File: src/rtl/branch_redirect_ctrl.sv
// branch_redirect_ctrl: registered branch/jump redirect, load-use stall and flush sequencing with saturating perf counters
module branch_redirect_ctrl #(
  parameter int XLEN  = 32,
  parameter int CNT_W = 16
) (
  input  logic             clk,
  input  logic             rst_n,
  input  logic             ex_valid,
  input  logic             do_branch,
  input  logic             jump,
  input  logic [XLEN-1:0]  ex_target,
  input  logic             load_use,
  output logic             pc_sel,
  output logic [XLEN-1:0]  redirect_pc,
  output logic             pc_write,
  output logic             ifid_write,
  output logic             ifid_flush,
  output logic             idex_flush,
  output logic             exmem_flush,
  output logic [CNT_W-1:0] redirect_cnt,
  output logic [CNT_W-1:0] stall_cnt
);
  typedef enum logic {RUN, REDIRECT} state_t;
  state_t            state_q, state_d;
  logic [XLEN-1:0]   target_q, target_d;
  logic [CNT_W-1:0]  redirect_cnt_q, redirect_cnt_d, stall_cnt_q, stall_cnt_d;
  logic              redir_ev, in_run, take, stall;
  always_comb begin
    redir_ev       = ex_valid & (do_branch | jump);
    in_run         = state_q == RUN;
    take           = in_run & redir_ev;
    stall          = in_run & ~redir_ev & load_use;
    state_d        = take ? REDIRECT : RUN;
    target_d       = take ? ex_target : target_q;
    redirect_cnt_d = take & ~&redirect_cnt_q ? redirect_cnt_q + 1'b1 : redirect_cnt_q;
    stall_cnt_d    = stall & ~&stall_cnt_q ? stall_cnt_q + 1'b1 : stall_cnt_q;
    pc_sel         = rst_n & ~in_run;
    pc_write       = rst_n & ~stall;
    ifid_write     = rst_n & ~stall;
    ifid_flush     = rst_n & ~in_run;
    idex_flush     = rst_n & (~in_run | stall);
    exmem_flush    = rst_n & ~in_run;
  end
  always_ff @(posedge clk) begin
    if (!rst_n) begin
      state_q        <= RUN;
      target_q       <= '0;
      redirect_cnt_q <= '0;
      stall_cnt_q    <= '0;
    end else begin
      state_q        <= state_d;
      target_q       <= target_d;
      redirect_cnt_q <= redirect_cnt_d;
      stall_cnt_q    <= stall_cnt_d;
    end
  end
  assign redirect_pc  = target_q;
  assign redirect_cnt = redirect_cnt_q;
  assign stall_cnt    = stall_cnt_q;
endmodule
File: config.mk
export PLATFORM = ihp-sg13g2
export DESIGN_NAME = branch_redirect_ctrl
export DESIGN_NICKNAME = d
export VERILOG_FILES = /design/src/rtl/branch_redirect_ctrl.sv
export SDC_FILE = /design/constraint.sdc
export NUM_CORES = 1
export LEC_CHECK = 0
export BUFFER_PORTS_ARGS = -buffer_cell sg13g2_buf_2
export CAP_MARGIN = 10
export CORE_UTILIZATION = 40
export DETAILED_ROUTE_END_ITERATION = 7
export HOLD_SLACK_MARGIN = 0.03
export PLACE_DENSITY = 0.63
export SYNTH_ARGS = -nofsm -noshare
export SYNTH_HDL_FRONTEND = slang
export SYNTH_SLANG_ARGS = --single-unit
File: constraint.sdc
create_clock -name clk -period 1.9 [get_ports clk]
set_input_delay 0.095 -clock clk [delete_from_list [all_inputs] [get_ports clk]]
set_output_delay 0.095 -clock clk [all_outputs]
set_load 0.01 [all_outputs]
After elaboration in Yosys (flattened, before gate mapping)
Index checks and enable logic that the tools add are counted.
{"block": "totals", "elab_cells": 25, "output_inout_bits": 70, "reg_bits": 65}
{"block": "classes", "reduce_logical": 4, "n_addsub": 2, "muxes": 1, "bitwise_logic": 14}
{"cell": "adder 16 x 1 -> 16 bit, second input constant", "n": 2}
{"cell": "AND reduction 16 bit", "n": 2}
{"cell": "bitwise AND 1 bit", "n": 9}
{"cell": "inverter 1 bit", "n": 3}
{"cell": "zero test 1 bit", "n": 2}
{"cell": "OR 1 bit", "n": 2}
{"cell": "2-to-1 mux 1 bit", "n": 1}

Logic depth before layout (Yosys ltp)
Gate-level depths: netlist of run 1.
{"block": "logic_depth", "ltp_word": 7, "mapped_depth": 7, "mapped_depth_nobuf": 4}

Worst setup path after synthesis of run 1
OpenSTA, ideal clock, no wires.
{"block": "synth_path", "path_kind": "flip-flop to flip-flop", "start": "reg stall_cnt_q[1] (netlist: stall_cnt[1])", "end": "reg stall_cnt_q[10] (netlist: stall_cnt[10])", "slack_ns": 0.742, "t_arrival_ns": 1.036, "setup_time_ns": 0.122, "stages_incl_launch_ff": 5, "period_less_slack_ns": 1.158, "path_cell_list": "dfrbpq_1 and3_2 nand4_1 nor4_1 mux2_1"}
{"block": "synth_between", "elab_chain_cells": 3}
{"element": "from (decl)", "line_no": "26", "text": "logic [CNT_W-1:0] redirect_cnt_q, redirect_cnt_d, stall_cnt_q, stall_cnt_d;"}
{"element": "from (signal assigned)", "line_no": "54", "text": "stall_cnt_q <= stall_cnt_d;"}
{"element": "parallel branches: the longest is 3 deep, another holds adder 16 x 1 -> 16 bit"}
Several ways; the timed one is not identified.
A chain may end at the register's enable or synchronous reset.

Final worst setup path of run 1
Ends and elaborated chain as after synthesis.

==> impl_metrics.json, run 1 <==
{
  "irDropWorstVdd_mv": 6.15,
  "cts-buffers-inserted": 17,
  "pre_cts_ws_ns": 0.501,
  "p_leak_nw": 411,
  "cp-start-kind": "register",
  "synth_top_area_share": 0.545,
  "final_cell_mix": "buf_2 (107), nand2_1 (76), dfrbpq_1 (65), tiehi (65), a21oi_1 (56)",
  "grt_pass1_vias": 3199,
  "dp_hpwl_um": 9530,
  "ys_seq_area_frac": 0.545,
  "status": "finished with violations",
  "fin_tns_setup_ns": 0,
  "slowest_stage": "nand4_1",
  "fin_cells": 597,
  "rows": 31,
  "worst-setup-path-type": "reg2reg",
  "wl_um": 12600,
  "clock-sinks": 65,
  "path_max_fanout": 7,
  "finalSetupViolCount": 0,
  "power_density_nw_per_um2": 388,
  "nFillCells": 779,
  "r2r-start": "stall_cnt[1]",
  "netlist_instances": 362,
  "ys_ff_latch": 65,
  "dieArea_um2": 24300,
  "syn_avg_cell_area_um2": 16.1,
  "netlist_area_um2": 5840,
  "first_pass_iters": 4,
  "core_um2": 14100,
  "place_congestion": 0.554,
  "drv_fanout": 1,
  "cts_tree": "built",
  "max_slew_margin": 0.857,
  "drt_iter0_drc": 191,
  "crit_start": "stall_cnt[1]",
  "clk_pin_slew_ns": 0.03,
  "period_share": 0.689,
  "cap_violations": 0,
  "crit_family": "simple AND/OR/NAND/NOR gates",
  "critical_path_required_ns": 2.12,
  "min-delay-start": "load_use",
  "rsz0062_at_grt": "no",
  "crit_chain": "and3_2, nand4_1, nor4_1, mux2_1",
  "drc": 0,
  "root_buffer": "buf_4",
  "grt_usage": 0.0718,
  "syn2layout_area_growth_pct": 41.6,
  "io_buffers": 107,
  "drive_gt1_frac": 0.218,
  "worst-path-buf-inv": 0,
  "start_util": 0.414,
  "num_io_pins": 108,
  "dp.cells": 532,
  "fmax_ghz": 0.763,
  "die_h_um": 156,
  "worst_pin_slew_ns": 0.359,
  "ys_warn_count": 1,
  "grt_max_degree": 17,
  "drt-wirelength-per-cell_um": 21.1,
  "die_w_um": 156,
  "metal3_length_um": 5250,
  "antenna_found_initial": 0,
  "htree_levels": 4,
  "fin_skew_ns": 0.00576,
  "whs_ns": 0.169,
  "layout.nets": 622,
  "antenna_cells": 0,
  "synthDistinctLibCells": 28,
  "vias_per_cell": 5.14,
  "tap-cell-count": 0,
  "vias": 3070,
  "end_kind": "register",
  "grt_pass1_wl_um": 19800,
  "clk_path_buf_depth": 2,
  "min_period_ns": 1.31,
  "final_common_cell": "buf_2",
  "max_stage_delay_ns": 0.33,
  "antenna_left": 0,
  "grt-ovfl-total": 0,
  "synth.largest_area_cell": "dfrbpq_1",
  "dr_wl_metal4_um": 217,
  "synth_area_leaders": "dfrbpq_1 (55%), nand2_1 (9.4%), a21oi_1 (8.7%)",
  "cp.arrival_ns": 1.53,
  "finalWorstSetupSlack_ns": 0.590,
  "final_util": 0.586,
  "postCtsSetupBuffers": 0,
  "drv_slew": 0,
  "hold_path.class": "in2reg",
  "insertion_delay_ns": 0.33,
  "violations": "max-fanout violations",
  "finalHoldViolations": 0,
  "wl_metal2_um": 7110
}
-- layer usage --
metal	part of all wire	track usage	vias to the layer above
Metal4	0.017	0.00263	0
Metal3	0.42	0.109	36
Metal2	0.57	0.185	1350
Metal1	-	-	1684
Metal5	0	0	-
-- path summary, 6_finish.rpt --
path | to | slack (ns) | cells after the start
setup / recovery | stall_cnt[10] | 0.59 | 4
hold / removal | stall_cnt[0] | 0.17 | 4
setup reg to reg | stall_cnt[10] | 0.59 | 4
hold reg to reg | redirect_pc[9] | 0.30 | 2
-- per-stage QoR --
stage          cell area, um^2  power, mW
6_report                  8270       3.21
5_1_grt                   8270       3.32
4_1_cts                   8260       3.23
2_1_floorplan             6310       2.03
3_5_place_dp              7260       2.11
3_3_place_gp              7260       2.11
-- cell type report --
| type | count | area, um^2 | area share |
|---|---|---|---|
| clock inverter | 15 | 81.6 | 0.00987 |
| clock buffer | 17 | 392 | 0.0474 |
| sequential | 65 | 3180 | 0.385 |
| timing repair buffer | 162 | 1670 | 0.202 |
| multi-input combinational | 260 | 2400 | 0.290 |
| inverter | 13 | 70.8 | 0.00855 |
| tie | 65 | 472 | 0.0570 |
-- cells in the mapped netlist (all sizes together) --
library cell / instances
nand3b: 1
tiehi: 1
nor2: 23
o21ai: 12
nand2: 76
a221oi: 3
or4: 2
dfrbpq: 65
or2: 3
or3: 2
nand3: 7
nor2b: 2
inv: 13
a21oi: 56
nand4: 9
and4: 4
and3: 5
buf: 23
a21o: 1
nor3: 20
nor4: 9
mux2: 8
and2: 17
-- report_power, final --
| part | switching [mW] | internal, mW | total [mW] |
|---|---|---|---|
| sequential | 0.0164 | 1.90 | 1.92 |
| clock | 0.414 | 0.658 | 1.07 |
| combinational | 0.111 | 0.107 | 0.218 |
| total | 0.542 | 2.67 | 3.21 |
-- cells by family (layout without fill, tap and decap cells) --
group           after synthesis  after routing  share of synthesized area
simple gates                180            180                      0.271
compound gates               72             72                      0.115
flops                        65             65                      0.545
buf+inv                      36            207                     0.0422
mux                           8              8                     0.0249
other cells                   1             65                    0.00124
-- state kept, by name, indices dropped and copies added, names as in the netlist --
signal,cells
redirect_cnt,16
redirect_pc,32
stall_cnt,16
state_q,1
-- worst register-to-register path, stage delays in order (launching register included) --
cell and delay (ns):
dfrbpq_1 0.24, and3_2 0.18, nand4_1 0.33, nor4_1 0.25, mux2_1 0.20
-- what timing repair did --
action	4_1_cts	5_1_grt
resized for setup	0	0
hold buffers	32	1
hold endpoints to repair	32	1
Note: power is estimated with default switching activity, not from simulation.
==> inputs of run 2 (changes only) <==
- ABC_AREA: default -> 1
- clock period: 1.9 -> 1.35 ns (I/O delays scaled with it)
==> impl_metrics.json, run 2 <==
{
  "antenna_found_initial": 0,
  "cp-start-kind": "register",
  "drt-wirelength-per-cell_um": 20.4,
  "violations": "max-fanout violations, negative setup slack",
  "power_switching_mw": 0.836,
  "period_share": 1.20,
  "clock-sinks": 65,
  "fmax_ghz": 0.620,
  "netlist_area_um2": 5860,
  "fin_total_pwr_mw": 4.68,
  "final_cell_mix": "buf_2 (117), buf_1 (94), inv_1 (71), tiehi (65), dfrbpq_1 (59)",
  "start_util": 0.415,
  "hold_end": "redirect_pc[26]",
  "synth.largest_area_cell": "dfrbpq_1",
  "rows": 31,
  "synth_top_flop_cell": "dfrbpq_1",
  "ys_ff_latch": 65,
  "worst-path-buf-inv": 3,
  "min-delay-start": "ex_valid",
  "crit_chain": "nand2_2, nor2_2, nand2_2, nor2b_2, nand2_2, nor2b_2, nand2_2, nor2_2, nand3_1, nor3_2, nand3_1, buf_4, buf_2, buf_1, nand3_1, a21oi_2",
  "fin_tns_setup_ns": -5.59,
  "dieArea_um2": 24400,
  "fin_cells": 700,
  "clk_path_buf_depth": 2,
  "clockPowerShare": 0.325,
  "core_um2": 14100,
  "layout.nets": 725,
  "place_congestion": 0.483,
  "cts-buffers-inserted": 17,
  "finalSetupViolCount": 31,
  "grt-ovfl-total": 0,
  "cap_violations": 0,
  "rsz0062_at_grt": "yes",
  "drt_iter0_drc": 140,
  "drive_gt1_frac": 0.329,
  "finalWorstSetupSlack_ns": -0.264,
  "pre_cts_ws_ns": -0.228,
  "die_w_um": 156,
  "tap-cell-count": 0,
  "max_stage_delay_ns": 0.19,
  "dp_hpwl_um": 9820,
  "path_max_fanout": 7,
  "ff2ff_path_depth": 16,
  "drv_slew": 0,
  "clk_pin_slew_ns": 0.03,
  "root_buffer": "buf_4",
  "synthTopCellsByCount": "dfrbpq_1 (65), a21oi_1 (56), inv_1 (56)",
  "max_slew_margin": 0.899,
  "min_period_ns": 1.61,
  "vias": 3298,
  "reg2reg_slack_ns": -0.26,
  "htree_levels": 4,
  "ys_seq_area_frac": 0.543,
  "rr_endpoint": "stall_cnt[3]",
  "whs_ns": 0.107,
  "syn2layout_area_growth_pct": 57.9,
  "io_buffers": 107,
  "cpMostUsedCell": "nand2_2",
  "synth_most_common_cell": "dfrbpq_1",
  "synth_top_area_share": 0.543,
  "holdPathStages": 5,
  "grt_usage": 0.0798,
  "worst-setup-path-type": "reg2reg",
  "final_common_cell": "buf_2",
  "grt_max_degree": 17,
  "first_pass_iters": 4,
  "grt_pass1_wl_um": 21800,
  "p_sw_frac": 0.179,
  "insertion_delay_ns": 0.33,
  "p_seq_frac": 0.585,
  "internal_power_mw": 3.84,
  "slowest_stage": "dfrbpq_2",
  "nFillCells": 735,
  "end_kind": "register",
  "critical_path_required_ns": 1.56,
  "r2r-start": "stall_cnt[0]",
  "dp.cells": 586,
  "antenna_left": 0,
  "netlist_instances": 372,
  "syn_avg_cell_area_um2": 15.8,
  "antenna_cells": 0,
  "largest_reg_flops": 32,
  "num_io_pins": 108,
  "combinationalPowerShare": 0.090,
  "drc": 0,
  "grt_pass1_vias": 3493,
  "fin_skew_ns": 0.00431,
  "worst_pin_slew_ns": 0.253,
  "die_h_um": 156,
  "synthDistinctLibCells": 27,
  "drv_fanout": 1,
  "cp.arrival_ns": 1.82,
  "irDropWorstVdd_mv": 14.6,
  "p_leak_nw": 362,
  "finalHoldViolations": 0,
  "wl_um": 14300,
  "cts_tree": "built",
  "crit_family": "simple AND/OR/NAND/NOR gates",
  "synth_area_leaders": "dfrbpq_1 (54%), a21oi_1 (8.7%), inv_1 (5.2%)",
  "status": "finished with violations",
  "hold_path.class": "in2reg",
  "ys_warn_count": 1,
  "vias_per_cell": 4.71,
  "power_density_nw_per_um2": 505
}
-- run 2: changes by cell type after synthesis, sizes merged, moves of 5 or more --
cell	change
xnor2	+6
nor3	-8
o21ai	+21
and3	-5
and2	-15
inv	+46
mux2	-8
nand4	-7
nor2b	+7
nand3	+9
nor4	-9
nand2	-23
-- run 2: cells by family after synthesis --
logic type	count (synthesis)	share of synthesized area
xor gates and xnor gates	8	0.0198
AOI/OAI and AO/OA	94	0.150
and+or+nand+nor	122	0.183
buffers and inverters	82	0.103
other	1	0.00124
DFF	65	0.543
-- run 2: per-stage QoR --
stage / cell area [um^2] / util
4_1_cts: 9030 / 0.640
6_report: 9260 / 0.656
3_5_place_dp: 7550 / 0.535
5_1_grt: 9260 / 0.656
2_1_floorplan: 6360 / -
3_3_place_gp: 7550 / 0.535
-- run 2: worst max-delay path by stage --
stage	from	end	slack, ns	cells after the start
floorplan	stall_cnt[1]	stall_cnt[6]	-0.08	15
global placement	stall_cnt[1]	stall_cnt[3]	-0.15	15
detailed placement	stall_cnt[1]	stall_cnt[3]	-0.23	15
CTS	stall_cnt[1]	stall_cnt[3]	-0.24	15
global route	stall_cnt[0]	stall_cnt[1]	-0.38	16
finish	stall_cnt[0]	stall_cnt[3]	-0.26	16
-- run 2: what timing repair did --
item,4_1_cts,5_1_grt
gates cloned,0,0
resized for setup,24,38
hold buffers,36,0
endpoints found under the setup margin,30,35
setup buffers,44,10
pin swaps,8,22
endpoints found under the hold margin,32,0
-- run 2: layout make-up --
| type | instances | area, um^2 | share of cell area |
|---|---|---|---|
| Sequential cell | 65 | 3200 | 0.345 |
| Timing Repair Buffer | 255 | 2500 | 0.270 |
| Multi-Input combinational cell | 224 | 2290 | 0.247 |
| Tie cell | 65 | 472 | 0.0510 |
| Clock buffer | 17 | 392 | 0.0423 |
| Inverter | 59 | 327 | 0.0353 |
| Clock inverter | 15 | 81.6 | 0.00882 |
-- run 2: power by group through the flow --
stage / Sequential [mW] / Clock [mW] / Combinational [mW]
after global placement: 2.76 / 0 / 0.312
after detailed placement: 2.76 / 0 / 0.316
after CTS: 2.73 / 1.56 / 0.396
after global routing: 2.74 / 1.65 / 0.467
final: 2.73 / 1.52 / 0.423
after floorplan: 2.77 / 0 / 0.146
-- run 2: layer usage --
metal / vias up / routed length [um] / track usage
Metal5: - / 0 / 0
Metal4: 0 / 194 / 0.00244
Metal3: 41 / 6000 / 0.122
Metal2: 1443 / 8100 / 0.204
Metal1: 1814 / - / -
-- run 2: worst min-delay path: cells and delay by family --
kind | cells | cell delay [ns]
buf+inv | 2 | 0.14
simple gates | 2 | 0.14
compound gates | 1 | 0.06
